[src/rtl/bob_retire_pkg.sv]
// Shared sizing for the branch order buffer retire end.
// The values mirror the `bob_width / `bob_addr_width / `bob_count macros.
package bob_retire_pkg;

    localparam int BOB_WIDTH      = 32;
    localparam int BOB_ADDR_WIDTH = 6;
    localparam int BOB_COUNT      = 48;

    typedef struct packed {
        logic [BOB_ADDR_WIDTH-1:0] addr;
        logic [BOB_WIDTH-1:0]      data;
    } bob_out_t;

endpackage

[src/rtl/bob_retire_if.sv]
// Allocator, BOB RAM read port, completion marks and retire output as one bundle.
// master = retire block, slave = its surroundings.
interface bob_retire_if #(
    parameter int WIDTH      = bob_retire_pkg::BOB_WIDTH,
    parameter int ADDR_WIDTH = bob_retire_pkg::BOB_ADDR_WIDTH
);
    logic                  except;
    logic                  hasRetire;
    logic [ADDR_WIDTH-1:0] retire_addr;
    logic                  doRetire;
    logic                  read_clkEn;
    logic [ADDR_WIDTH-1:0] read_addr;
    logic [WIDTH-1:0]      read_data;
    logic                  done_en;
    logic [ADDR_WIDTH-1:0] done_addr;
    logic                  out_valid;
    logic                  out_ready;
    logic [WIDTH-1:0]      out_data;
    logic [ADDR_WIDTH-1:0] out_addr;

    modport master (
        input  except, hasRetire, retire_addr, read_data, done_en, done_addr, out_ready,
        output doRetire, read_clkEn, read_addr, out_valid, out_data, out_addr
    );

    modport slave (
        output except, hasRetire, retire_addr, read_data, done_en, done_addr, out_ready,
        input  doRetire, read_clkEn, read_addr, out_valid, out_data, out_addr
    );
endinterface

[src/rtl/bob_done_vec.sv]
// Per-entry completion bits: indexed set, indexed clear, global clear, indexed read.
// Clears beat sets; indices at or above COUNT never match a bit.
module bob_done_vec
    import bob_retire_pkg::*;
#(
    parameter int COUNT      = BOB_COUNT,
    parameter int ADDR_WIDTH = BOB_ADDR_WIDTH
) (
    input  logic                  clk,
    input  logic                  rst,
    input  logic                  clr_all,
    input  logic                  set_en,
    input  logic [ADDR_WIDTH-1:0] set_addr,
    input  logic                  clr_en,
    input  logic [ADDR_WIDTH-1:0] clr_addr,
    input  logic [ADDR_WIDTH-1:0] rd_addr,
    output logic                  rd_bit
);

    logic [COUNT-1:0] done;

    always_ff @(posedge clk) begin
        if (rst || clr_all) begin
            done <= '0;
        end else begin
            for (int i = 0; i < COUNT; i++) begin
                if (clr_en && clr_addr == ADDR_WIDTH'(i))
                    done[i] <= 1'b0;
                else if (set_en && set_addr == ADDR_WIDTH'(i))
                    done[i] <= 1'b1;
            end
        end
    end

    always_comb begin
        rd_bit = 1'b0;
        for (int i = 0; i < COUNT; i++)
            if (rd_addr == ADDR_WIDTH'(i)) rd_bit = done[i];
    end

endmodule

[src/rtl/bob_retire.sv]
// In-order retire of the BOB head once its completion mark is set,
// presented through a registered valid/ready output stage.
module bob_retire
    import bob_retire_pkg::*;
#(
    parameter int WIDTH      = BOB_WIDTH,
    parameter int ADDR_WIDTH = BOB_ADDR_WIDTH,
    parameter int COUNT      = BOB_COUNT
) (
    input  logic         clk,
    input  logic         rst,
    bob_retire_if.master bus
);

    logic [ADDR_WIDTH-1:0] head_q;
    logic                  head_done;
    logic                  do_retire;
    logic                  out_valid_q;
    logic [WIDTH-1:0]      out_data_q;
    logic [ADDR_WIDTH-1:0] out_addr_q;

    // The RAM registers retire_addr, so read_data this cycle belongs to head_q.
    assign bus.read_clkEn = ~rst;
    assign bus.read_addr  = bus.retire_addr;

    assign do_retire = bus.hasRetire & head_done & ~bus.except & ~rst
                     & (~out_valid_q | bus.out_ready);
    assign bus.doRetire = do_retire;

    bob_done_vec #(
        .COUNT      (COUNT),
        .ADDR_WIDTH (ADDR_WIDTH)
    ) u_done (
        .clk      (clk),
        .rst      (rst),
        .clr_all  (bus.except),
        .set_en   (bus.done_en),
        .set_addr (bus.done_addr),
        .clr_en   (do_retire),
        .clr_addr (head_q),
        .rd_addr  (head_q),
        .rd_bit   (head_done)
    );

    always_ff @(posedge clk) begin
        if (rst) begin
            head_q      <= '0;
            out_valid_q <= 1'b0;
            out_data_q  <= '0;
            out_addr_q  <= '0;
        end else begin
            head_q <= bus.retire_addr;
            // A retire in the same cycle as a consume reloads without a bubble.
            if (do_retire) begin
                out_valid_q <= 1'b1;
                out_data_q  <= bus.read_data;
                out_addr_q  <= head_q;
            end else if (bus.out_ready) begin
                out_valid_q <= 1'b0;
            end
        end
    end

    assign bus.out_valid = out_valid_q;
    assign bus.out_data  = out_data_q;
    assign bus.out_addr  = out_addr_q;

endmodule

[src/flat_wrapper.sv]
// flat-port wrapper written by rule: the top's interface ports become plain ports
module bob_retire_flat import bob_retire_pkg::*;
#(
    parameter int WIDTH      = BOB_WIDTH,
    parameter int ADDR_WIDTH = BOB_ADDR_WIDTH,
    parameter int COUNT      = BOB_COUNT
)
  (clk, rst, bus_except, bus_hasRetire, bus_retire_addr, bus_read_data, bus_done_en, bus_done_addr, bus_out_ready, bus_doRetire, bus_read_clkEn, bus_read_addr, bus_out_valid, bus_out_data, bus_out_addr);
  bob_retire_if #(.WIDTH(WIDTH), .ADDR_WIDTH(ADDR_WIDTH)) bus_i ();
  input  logic clk;
  input  logic rst;
  input wire logic [$bits(bus_i.except)-1:0] bus_except;
  input wire logic [$bits(bus_i.hasRetire)-1:0] bus_hasRetire;
  input wire logic [$bits(bus_i.retire_addr)-1:0] bus_retire_addr;
  input wire logic [$bits(bus_i.read_data)-1:0] bus_read_data;
  input wire logic [$bits(bus_i.done_en)-1:0] bus_done_en;
  input wire logic [$bits(bus_i.done_addr)-1:0] bus_done_addr;
  input wire logic [$bits(bus_i.out_ready)-1:0] bus_out_ready;
  output wire logic [$bits(bus_i.doRetire)-1:0] bus_doRetire;
  output wire logic [$bits(bus_i.read_clkEn)-1:0] bus_read_clkEn;
  output wire logic [$bits(bus_i.read_addr)-1:0] bus_read_addr;
  output wire logic [$bits(bus_i.out_valid)-1:0] bus_out_valid;
  output wire logic [$bits(bus_i.out_data)-1:0] bus_out_data;
  output wire logic [$bits(bus_i.out_addr)-1:0] bus_out_addr;
  assign bus_i.except = bus_except;
  assign bus_i.hasRetire = bus_hasRetire;
  assign bus_i.retire_addr = bus_retire_addr;
  assign bus_i.read_data = bus_read_data;
  assign bus_i.done_en = bus_done_en;
  assign bus_i.done_addr = bus_done_addr;
  assign bus_i.out_ready = bus_out_ready;
  assign bus_doRetire = bus_i.doRetire;
  assign bus_read_clkEn = bus_i.read_clkEn;
  assign bus_read_addr = bus_i.read_addr;
  assign bus_out_valid = bus_i.out_valid;
  assign bus_out_data = bus_i.out_data;
  assign bus_out_addr = bus_i.out_addr;
  bob_retire #(.WIDTH(WIDTH), .ADDR_WIDTH(ADDR_WIDTH), .COUNT(COUNT)) u_core (.clk(clk), .rst(rst), .bus(bus_i));
endmodule
[config.mk]
export PLATFORM = asap7
export DESIGN_NAME = bob_retire_flat
export DESIGN_NICKNAME = d
export VERILOG_FILES = /design/src/rtl/bob_retire_pkg.sv /design/src/rtl/bob_retire_if.sv /design/src/rtl/bob_done_vec.sv /design/src/rtl/bob_retire.sv /design/src/flat_wrapper.sv
export SDC_FILE = /design/constraint.sdc
export NUM_CORES = 1
export LEC_CHECK = 0
export ABC_AREA = 1
export BUFFER_PORTS_ARGS = -buffer_cell BUFx2_ASAP7_75t_R
export CAP_MARGIN = 15
export CORE_UTILIZATION = 50
export CORNER = BC
export DETAILED_ROUTE_END_ITERATION = 16
export PLACE_DENSITY = 0.77
export SLEW_MARGIN = 0
export SYNTH_ARGS = -nofsm -noshare
export SYNTH_HDL_FRONTEND = slang
export SYNTH_SLANG_ARGS = --single-unit
[constraint.sdc]
# times in ps, capacitances in fF
create_clock -name clk -period 614 [get_ports clk]
set_input_delay 30.7 -clock clk [delete_from_list [all_inputs] [get_ports clk]]
set_output_delay 30.7 -clock clk [all_outputs]
set_load 1 [all_outputs]
Yosys cells after proc, flatten, opt, wreduce, memory -nomap -nowiden
Cells that the tools add are included.
{ "op_classes": {"mux": 50, "eq_ne": 94, "n_reduce_logical": 148, "bitwise_logic": 8} }
{ "op_table": {"columns": ["op", "count"], "rows": [
  ["$eq A6 B5 Y1 const B", 32],
  ["$eq A6 B6 Y1 const B", 32],
  ["$eq A6 B4 Y1 const B", 16],
  ["$logic_and A1 B1 Y1", 96],
  ["$reduce_or A2 Y1", 48],
  ["$mux W1", 50],
  ["$eq A6 B3 Y1 const B", 8],
  ["$eq A6 B2 Y1 const B", 4],
  ["$eq A6 B1 Y1 const B", 2],
  ["$logic_not A6 Y1", 2],
  ["$and A1 B1 Y1", 4],
  ["$not A1 Y1", 3],
  ["$reduce_bool A2 Y1", 1],
  ["$logic_or A1 B1 Y1", 1],
  ["$or A1 B1 Y1", 1]
]} }
{ "totals": {"out_inout_bits": 47, "word_cells": 352, "ff_bits": 93, "inputBits": 50} }

Depth between registers and ports, before layout
Gate-level depths: netlist of the first run.
{ "logic_depth": {"word_depth": 55, "ltp_mapped": 33, "depth_no_buf": 30} }

Modules after synthesis
From an unflattened synthesis of the first run, not the netlist that was laid out.
{ "unflattened": {"cells_unflattened": 629, "hier_area_um2": 77.901} }
{ "modules_own_cells": {"columns": ["module", "instances", "cells_per_inst", "area_each_um2"], "rows": [
  ["bob_done_vec", 1, 380, 43.798],
  ["bob_retire", 1, 249, 34.103]
]} }

Worst setup path after synthesis of the first run
No wires, ideal clock.
{ "synth_path": {"path_kind": "flip-flop to output port", "start": "reg u_core.head_q[2]", "end": "out bus_doRetire", "setup_slack_ps": 146.8, "path_buffers": 2, "path_stages_with_launch": 28, "arrival_time_ps": 436.5, "path_cell_list": "DFFHQNx1 -> INVx3 -> NOR2x2 -> AND3x1 -> AND2x2 -> AO21x1 -> OAI21x1 -> AOI21x1 -> NOR3x1 -> NAND3x1 -> OAI21x1 -> NAND3x1 -> NOR3x1 -> NAND3x1 -> NOR3x1 -> NAND3x1 -> NOR3x1 -> NAND3x1 -> NOR3x1 -> NAND3x1 -> NOR3x1 -> NAND3x1 -> NOR3x1 -> NAND3x1 -> OAI21x1 -> AOI21x1 -> BUFx3 -> BUFx4f"} }
{ "synth_via": {"elab_chain_len": 53, "elab_cells_between_ends": 100} }
{ "synth_lines": {"columns": ["item", "line", "rtl"], "rows": [
  ["from (decl)", "bob_retire.sv:15", "logic [ADDR_WIDTH-1:0] head_q;"],
  ["from (signal assigned)", "bob_retire.sv:52", "head_q <= bus.retire_addr;"],
  ["$logic_not A6 Y1", "bob_done_vec.sv:38", "if (rd_addr == ADDR_WIDTH'(i)) rd_bit = done[i];"],
  ["$mux W1 (47 in a row)", "bob_done_vec.sv:38", null],
  ["$mux W1 (*)", "bob_done_vec.sv:38", null],
  ["$and A1 B1 Y1 (*) (3 in a row)", "bob_retire.sv:26", "assign do_retire = bus.hasRetire & head_done & ~bus.except & ~rst"],
  ["$and A1 B1 Y1 (*)", "bob_retire.sv:27", "& (~out_valid_q | bus.out_ready);"],
  ["to (decl)", "flat_wrapper.sv:19", "output wire logic [$bits(bus_i.doRetire)-1:0] bus_doRetire;"]
]} }
Every way passes the cells marked *; elsewhere a longest branch is shown, timed or not.

Worst setup path after layout of the first run
{ "layout_path": {"start": "reg u_core.head_q[1]", "end": "out bus_doRetire"} }
The elaborated chain is that of the path after synthesis.

==> results of run 1 <==
-- cell families (layout without fill, tap and decap cells) --
family                 after synthesis  after routing  synth area share
DFF                                 93             93             0.337
buffers and inverters              157            257             0.115
and+or+nand+nor                    261            261             0.346
AOI/OAI and AO/OA                  153            153             0.202
-- final cells by class --
class,instances,area (µm²)
well taps,92,2.68
multi-input cells,414,44.1
clock buffers,10,0.991
inverters,99,4.46
fillers,737,66.1
repair buffers,142,10.9
clock inverters,6,0.583
flip-flops and latches,93,27.1
-- how the worst min path moves through the flow --
stage | slack, ps | endpoint | from
floorplan | 33 | u_core.head_q[0] | bus_retire_addr[0]
global placement | 44 | u_core.u_done.done[14] | u_core.u_done.done[14]
detailed placement | 45 | u_core.u_done.done[5] | u_core.u_done.done[5]
CTS | 2 | u_core.head_q[1] | bus_retire_addr[1]
global route | 0.3 | u_core.head_q[1] | bus_retire_addr[1]
finish | 2 | u_core.head_q[4] | bus_retire_addr[4]
-- metrics by stage --
stage,total power [mW],util,hold WS [ps],setup slack [ps],instances
final,0.432,0.579,2.31,43.9,856
after global placement,0.301,0.547,44.3,101,799
after detailed placement,0.301,0.547,44.7,88.7,799
after floorplan,0.289,-,32.9,147,664
after global routing,0.442,0.579,0.275,22.0,856
after CTS,0.430,0.576,1.72,43.7,854
-- timing repair --
| action | in CTS | in global routing |
|---|---|---|
| endpoints found under the hold margin | 39 | 0 |
| gates resized for setup | 0 | 0 |
| hold buffers | 39 | 0 |
-- metal layers --
metal  vias to the layer above  track usage  wire length, µm  share of wire
M7                           -            0                0              0
M6                           0            0                0              0
M5                           2       0.0369               94          0.053
M4                         107       0.0221              177           0.10
M3                         411        0.215              911           0.51
M2                        3174        0.218              592           0.33
M1                        2430            -                -              -
-- flip-flops by register name, indices dropped and copies added, names as in the netlist --
| register | count |
|---|---|
| u_core.head_q | 6 |
| u_core.bus.out_data | 32 |
| u_core.bus.out_addr | 6 |
| u_core.bus.out_valid | 1 |
| u_core.u_done.done | 48 |
-- cell usage in the layout (no fill, tap or decap) --
master and instances:
BUFx2 136, INVx1 93, DFFHQNx1 93, NOR2x1 69, OR5x1 53, AO21x1 52, AOI21x1 51, OAI21x1 44
AND2x2 36, AND3x1 20, NOR2x2 20, AND4x1 19, NAND2x1 12, NAND3x1 12, BUFx4 9, NOR3x1 8
INVx3 5, NAND2x2 4, OA21x2 4, OR4x1 4, INVx2 3, BUFx3 3, OA211x2 2, OR3x1 2
INVx6 2, INVx5 2, BUFx6f 2, AND2x4 1, NAND3x2 1, BUFx12 1, BUFx12f 1
-- critical path, delay by kind of cell, from the launching register on --
family,cells,cell delay [ps]
AO/OA/AOI/OAI,7,81
flip-flops,1,62
AND/OR/NAND/NOR,19,257
buffers and inverters,3,81
-- power by group through the flow --
| stage | Clock, mW | Combinational [mW] | Sequential (mW) |
|---|---|---|---|
| 2_1_floorplan | 0 | 0.0466 | 0.242 |
| 3_3_place_gp | 0 | 0.0580 | 0.243 |
| 3_5_place_dp | 0 | 0.0585 | 0.243 |
| 4_1_cts | 0.133 | 0.0641 | 0.233 |
| 5_1_grt | 0.140 | 0.0684 | 0.234 |
| 6_report | 0.133 | 0.0661 | 0.233 |
==> flow_metrics.py, run 1 <==
metrics = {
    "run_status": {
        "status": "finished, final reports clean",
    },
    "timing": {
        "final.min_clock_period_ps": 570,
        "finalHoldViolCount": 0,
        "worst_pin_slew_ps": 217,
        "rsz0062_at_grt": "no",
        "clock-skew-final_ps": 4.57,
        "finalSetupViolCount": 0,
        "period_share": 0.929,
        "slew_viol_final": 0,
        "fmax_ghz": 1.75,
        "maxSlewHeadroom": 0.323,
        "fin_tns_setup_ps": 0,
    },
    "cells_and_area": {
        "drive_gt1_frac": 0.304,
        "fin_area_um2": 90.8,
        "diodes": 0,
        "nets": 809,
        "syn_to_final_growth_pct": 12.9,
    },
    "setup_path": {
        "cpMaxStageDelayCell": "DFFHQNx1",
        "reg2reg_depth": 29,
        "end_kind": "primary output",
        "critical_path.max_fanout": 19,
        "rr_endpoint": "u_core.bus.out_valid",
        "arrival_ps": 539,
        "worstSetupPathType": "register to primary output",
        "crit_end": "bus_doRetire",
        "regToRegStartpoint": "u_core.head_q[1]",
        "cp.required_ps": 583,
        "critPathMaxStageDelay_ps": 62,
        "r2r_slack_ps": 53,
        "crit_path_start_kind": "register",
        "startpoint": "u_core.head_q[1]",
    },
    "power_and_ir_drop": {
        "pwr-share-seq": 0.540,
        "switching_share": 0.307,
        "intPower_uw": 299,
        "power.leakage_nw": 54.1,
        "worst_ir_drop_vdd_mv": 1.68,
        "power_density_nw_per_um2": 4760,
        "switchingPower_uw": 133,
        "share_comb_of_total_power": 0.153,
        "power_frac_clock": 0.307,
    },
    "logic_synthesis": {
        "synth_commonest_cells": "94 x INVx1, 93 x DFFHQNx1, 69 x NOR2x1",
        "ys.flop_type": "DFFHQNx1",
        "syn_area_um2": 80.5,
        "ys_seq_area_frac": 0.337,
        "synth_top_area_frac": 0.337,
        "synth_top_cell_by_area": "DFFHQNx1",
        "yosysMostFrequentCell": "INVx1",
        "ys_async_sr_fraction": 0,
        "synth_area_leaders": "DFFHQNx1 34%, OR5x1 7.7%, NOR2x1 7.5%, AOI21x1 7.4%, OAI21x1 6.4%",
        "syn_nets": 714,
        "ys_types": 28,
        "avgSynthCellArea_um2": 0.121,
        "ys_seq_elements": 93,
        "ys_warn_count": 1,
        "synthCells": 664,
    },
    "cts": {
        "clkSinkCount": 93,
        "clk_pin_slew_ps": 23,
        "cts_setup_buffers": 0,
        "htreeDepth": 3,
        "cts_buffers": 9,
        "cts.path.max_buffers": 2,
        "clk_latency_ps": 51,
        "cts_root_buf": "BUFx4",
        "cts_tree": "done",
    },
    "placement": {
        "place_area_um2": 85.9,
        "numPortBuffers": 96,
        "hpwl_mm": 1.22,
        "gp_congestion": 0.604,
    },
    "floorplanning": {
        "top_level_ports": 97,
        "die_w_um": 14.7,
        "initial_core_util": 0.513,
        "fp.dieArea_um2": 216,
        "coreArea_um2": 157,
        "rows": 46,
        "die_h_um": 14.7,
    },
    "min_path": {
        "holdPathStages": 3,
        "hp-class": "input port to register",
    },
    "routing": {
        "ant_nets": 0,
        "drtIter0Drc": 193,
        "routedWlPerCell_um": 2.07,
        "drc": 0,
        "vias_per_cell": 7.15,
        "routed_wl_mm": 1.78,
        "drt_pass1_iterations": 4,
        "vias": 6124,
    },
    "global_route": {
        "grt_pass1_vias": 5805,
        "grt_overflow": 0,
        "grt_max_degree": 53,
        "grt_usage": 0.102,
        "grt_pass1_wl_mm": 2.81,
    },
    "job": {
        "drv_cap": 0,
    },
}
Note: power is estimated with default switching activity, not from simulation.
==> run 2: changes to the inputs <==
--- a/config.mk
+++ b/config.mk
@@ -13,5 +13,4 @@
 export DETAILED_ROUTE_END_ITERATION = 16
 export PLACE_DENSITY = 0.77
-export SLEW_MARGIN = 0
 export SYNTH_ARGS = -nofsm -noshare
 export SYNTH_HDL_FRONTEND = slang
==> constraint.sdc (replaced) <==
# times in ps, capacitances in fF
create_clock -name clk -period 614 [get_ports clk]
set_input_delay 30.7 -clock clk [delete_from_list [all_inputs] [get_ports clk]]
set_output_delay 30.7 -clock clk [all_outputs]
set_load 10 [all_outputs]
==> run 2 against run 1 <==
Against the previous run: clock-buffer cell count did not move; register-to-register slack improved by 17 ps; fmax fell by 3.3%; critical path type unchanged; die area did not move; core utilization rose by 0.22 points; hold slack improved by 0.53 ps; critical path depth rose by 1; via count rose by 1.2%; combinational power rose by 15%; sequential cell count did not move.
==> flow_metrics.py, run 2 (same netlist as run 1, synthesis figures left out) <==
metrics = {
    "global_route": {
        "grt_max_degree": 49,
        "grt_overflow": 0,
        "use_m2": 0.214,
        "top_usage_layer": "M3",
        "grt_usage": 0.104,
        "grtUsagem3": 0.221,
        "grt_pass1_wl_mm": 2.86,
        "grt_pass1_vias": 5925,
        "m4_usage": 0.0322,
    },
    "routing": {
        "drt_pass1_iterations": 4,
        "routedWlPerCell_um": 2.13,
        "drc": 0,
        "route.m4.wl_um": 216,
        "vias": 6198,
        "ant_nets": 0,
        "vias_per_cell": 7.25,
        "routed_wl_mm": 1.82,
        "routed-wl-m3_um": 918,
        "drtIter0Drc": 127,
        "m2Wirelength_um": 586,
    },
    "setup_path": {
        "crit_path_start_kind": "register",
        "cpMaxStageDelayCell": "DFFHQNx1",
        "rr_endpoint": "u_core.bus.out_data[10]",
        "critPathMaxStageDelay_ps": 38,
        "arrival_ps": 559,
        "critical_path.max_fanout": 38,
        "path_common_cell": "NAND3x1",
        "reg2reg_depth": 31,
        "regToRegStartpoint": "u_core.head_q[0]",
        "worstSetupPathType": "register to primary output",
        "r2r_slack_ps": 70,
        "cp.required_ps": 583,
        "end_kind": "primary output",
    },
    "min_path": {
        "holdPathStages": 3,
        "hp-class": "input port to register",
        "hold_path_startpoint": "bus_retire_addr[2]",
        "hold_path_end": "u_core.head_q[2]",
    },
    "cts": {
        "cts_tree": "done",
        "cts.path.max_buffers": 2,
        "cts_setup_buffers": 0,
        "clkSinkCount": 93,
        "cts_root_buf": "BUFx4",
        "cts_buffers": 9,
        "htreeDepth": 3,
        "clk_latency_ps": 51,
        "clk_pin_slew_ps": 22,
    },
    "cells_and_area": {
        "layout_common_cells": "134 x BUFx2, 93 x INVx1, 93 x DFFHQNx1, 69 x NOR2x1, 53 x OR5x1",
        "largest_register_ffs": 48,
        "instances_no_fill": 855,
        "top_register": "u_core.u_done.done",
        "fill_cells": 783,
        "nets": 808,
        "final_common_cell": "BUFx2",
        "diodes": 0,
        "drive_gt1_frac": 0.303,
        "syn_to_final_growth_pct": 13.3,
    },
    "timing": {
        "fmax_ghz": 1.70,
        "final.min_clock_period_ps": 589,
        "finalSetupViolCount": 0,
        "fin_tns_setup_ps": 0,
        "worst_pin_slew_ps": 218,
        "clock-skew-final_ps": 4.17,
        "finalWorstSetupSlack_ps": 24.7,
        "maxSlewHeadroom": 0.320,
        "finalHoldViolCount": 0,
        "slew_viol_final": 0,
        "period_share": 0.960,
        "hold_ws_ps": 2.84,
        "rsz0062_at_grt": "no",
    },
    "floorplanning": {
        "fp.dieArea_um2": 216,
        "die_w_um": 14.7,
        "rows": 46,
        "top_level_ports": 97,
        "initial_core_util": 0.513,
        "coreArea_um2": 157,
        "die_h_um": 14.7,
    },
    "power_and_ir_drop": {
        "power_density_nw_per_um2": 4920,
        "total_power_uw": 449,
        "worst_ir_drop_vdd_mv": 1.48,
        "power.leakage_nw": 53.9,
    },
    "placement": {
        "numPortBuffers": 96,
        "hpwl_mm": 1.23,
        "dp_slack_ps": 83.0,
        "dp_cells": 799,
        "gp_congestion": 0.606,
    },
    "job": {
        "drv_cap": 0,
    },
    "run_status": {
        "status": "finished, final reports clean",
    },
}
run 2: changes by cell type in the layout (fill, tap and decap cells not counted), sizes merged:
| cell | previous run | this run |
|---|---|---|
| INV | 105 | 103 |
| BUF | 152 | 151 |
| CKINVDC | 0 | 2 |
run 2: area by class of cell:
cell class	instances	area, µm²	share of cell area
flip-flops and latches	93	27.1	0.297
inverters	99	4.46	0.0489
clock inverters	6	0.933	0.0102
repair buffers	141	10.7	0.118
clock buffers	10	1.15	0.0126
multi-input cells	414	44.1	0.484
well taps	92	2.68	0.0294
run 2: power breakdown:
group / internal [mW] / total (mW) / switching [mW] / leakage (nW)
registers: 0.231 / 0.233 / 0.00257 / 15.3
clock network: 0.0528 / 0.140 / 0.0868 / 1.30
logic: 0.0236 / 0.0759 / 0.0523 / 37.3
total: 0.307 / 0.449 / 0.142 / 53.9
run 2: worst max path at each step:
stage | from | end | slack [ps] | cells after the start
after floorplan | u_core.head_q[2] | bus_doRetire | 141 | 27
after global placement | u_core.head_q[0] | bus_doRetire | 93 | 30
after detailed placement | u_core.head_q[0] | bus_doRetire | 83 | 30
after CTS | u_core.head_q[0] | bus_doRetire | 24 | 30
after global routing | u_core.head_q[0] | bus_doRetire | 2 | 30
final | u_core.head_q[0] | bus_doRetire | 25 | 30
run 2: critical path: cells and delay by family, from the launching register on:
kind                   cells  cell delay (ps)
AOI/OAI and AO/OA          6               64
buffers and inverters      6              139
DFF                        1               38
and+or+nand+nor           18              253
run 2: metrics by stage:
| stage | area, µm² | util |
|---|---|---|
| detailed placement | 86.0 | 0.548 |
| global route | 91.2 | 0.581 |
| CTS | 90.9 | 0.579 |
| finish | 91.2 | 0.581 |
| floorplan | 80.5 | - |
| global placement | 86.0 | 0.548 |
run 2: repair_timing:
item                       4_1_cts  5_1_grt
setup endpoints to repair        0        1
hold buffers                    39        0
hold endpoints to repair        39        0
resized for setup                0        1
run 2: metal layers:
metal / share of wire / vias to the layer above
M1: - / 2428
M2: 0.32 / 3234
M3: 0.51 / 441
M4: 0.12 / 95
M5: 0.053 / 0
M6: 0 / 0
M7: 0 / -
==> run 3: changes to the inputs <==
- REMOVE_ABC_BUFFERS: not set -> 1
==> run 3 against run 2 <==
Against the previous run: clock-buffer cell count is 2 higher; die area stayed put; first-iteration DRC count is 18% higher; clock skew is 0.27 ps lower; via count is 1.2% higher.
==> flow_metrics.py, run 3 (same netlist as run 1, synthesis figures left out) <==
metrics = {
    "power_and_ir_drop": {
        "power_density_nw_per_um2": 5110,
        "total_power_uw": 468,
        "worst_ir_drop_vdd_mv": 1.83,
        "power.leakage_nw": 55.0,
    },
    "cells_and_area": {
        "top_register": "u_core.u_done.done",
        "diodes": 0,
        "final_util": 0.583,
        "fin_area_um2": 91.5,
        "drive_gt1_frac": 0.306,
        "fill_cells": 752,
        "layout_common_cells": "136 x BUFx2, 93 x INVx1, 93 x DFFHQNx1, 69 x NOR2x1, 53 x OR5x1",
        "final_common_cell": "BUFx2",
        "syn_to_final_growth_pct": 13.8,
        "nets": 813,
        "largest_register_ffs": 48,
    },
    "cts": {
        "cts_setup_buffers": 0,
        "cts.path.max_buffers": 2,
        "clk_latency_ps": 50,
        "cts_buffers": 9,
        "htreeDepth": 3,
        "cts_root_buf": "BUFx4",
        "clk_pin_slew_ps": 21,
        "cts_tree": "done",
        "clkSinkCount": 93,
    },
    "setup_path": {
        "critPathMaxStageDelay_ps": 62,
        "critical_path.max_fanout": 19,
        "startpoint": "u_core.head_q[1]",
        "regToRegStartpoint": "u_core.head_q[1]",
        "crit_path_start_kind": "register",
        "crit_buf_inv": 2,
        "cp.required_ps": 583,
        "critPathTopFamily": "simple AND/OR/NAND/NOR gates",
        "r2r_slack_ps": 66,
        "arrival_ps": 554,
        "cpMaxStageDelayCell": "DFFHQNx1",
        "worstSetupPathType": "register to primary output",
        "end_kind": "primary output",
    },
    "global_route": {
        "grt_usage": 0.106,
        "grt_max_degree": 48,
        "grt_pass1_vias": 6008,
        "grt_overflow": 0,
        "grt_pass1_wl_mm": 2.95,
    },
    "placement": {
        "numPortBuffers": 96,
        "gp_congestion": 0.568,
        "hpwl_mm": 1.22,
        "place_area_um2": 86.5,
    },
    "routing": {
        "drtIter0Drc": 150,
        "routed_wl_mm": 1.83,
        "vias": 6272,
        "route.m4.wl_um": 282,
        "vias_per_cell": 7.30,
        "ant_nets": 0,
        "drt_pass1_iterations": 4,
        "routed-wl-m3_um": 875,
        "m2Wirelength_um": 640,
        "drc": 0,
        "routedWlPerCell_um": 2.13,
    },
    "timing": {
        "final.min_clock_period_ps": 585,
        "slew_viol_final": 0,
        "finalSetupViolCount": 0,
        "rsz0062_at_grt": "no",
        "worst_pin_slew_ps": 231,
        "finalHoldViolCount": 0,
        "maxSlewHeadroom": 0.278,
        "fin_tns_setup_ps": 0,
        "period_share": 0.953,
        "clock-skew-final_ps": 3.90,
        "fmax_ghz": 1.71,
    },
    "floorplanning": {
        "rows": 46,
        "top_level_ports": 97,
        "die_h_um": 14.7,
        "initial_core_util": 0.513,
        "coreArea_um2": 157,
        "fp.dieArea_um2": 216,
        "die_w_um": 14.7,
    },
    "run_status": {
        "status": "finished, final reports clean",
    },
    "min_path": {
        "hp-class": "input port to register",
        "hold_path_startpoint": "bus_retire_addr[3]",
    },
    "job": {
        "drv_cap": 0,
    },
}
[run 3: cell types whose count changed in the layout (fill, tap and decap cells not counted), sizes merged]
cell     delta
INV         -1
BUF         +7
CKINVDC     -2
[run 3: repair_timing]
item,4_1_cts,5_1_grt
hold buffers,39,0
hold endpoints to repair,39,0
resized for setup,0,0
[run 3: final timing paths]
| check | end | cells past startpoint |
|---|---|---|
| worst max-delay path | bus_doRetire | 28 |
| worst min-delay path | u_core.head_q[3] | 3 |
| worst max register to register | u_core.u_done.done[0] | 30 |
| worst min register to register | u_core.u_done.done[22] | 2 |
[run 3: tightest hold or removal path, delay by kind of cell]
family	cells	cell delay [ps]
buffers and inverters	2	23
AND/OR/NAND/NOR	1	13
[run 3: final cells by class]
type,count,area [µm²],area share
multi-input cells,414,44.1,0.482
flip-flops and latches,93,27.1,0.296
repair buffers,146,11.2,0.122
inverters,99,4.46,0.0487
well taps,92,2.68,0.0293
clock buffers,12,1.66,0.0182
clock inverters,3,0.306,0.00334
[run 3: stage by stage]
stage | setup WS, ps | hold slack [ps] | instances
2_1_floorplan | -131 | 32.9 | 606
3_3_place_gp | 84.4 | 44.2 | 804
3_5_place_dp | 71.5 | 44.8 | 804
4_1_cts | 32.9 | 1.97 | 858
5_1_grt | 6.37 | 0.272 | 859
6_report | 29.0 | 3.99 | 859
[run 3: power by group]
part	internal (mW)	switching, mW
sequential	0.231	0.00269
clock	0.0738	0.0838
combinational	0.0238	0.0527
total	0.328	0.139
[run 3: layer usage]
layer | up-vias | global-route usage | part of all wire
M7 | - | 0 | 0
M6 | 0 | 0 | 0
M5 | 4 | 0.0159 | 0.016
M4 | 38 | 0.0588 | 0.15
M3 | 508 | 0.209 | 0.48
M2 | 3285 | 0.234 | 0.35
M1 | 2437 | - | -
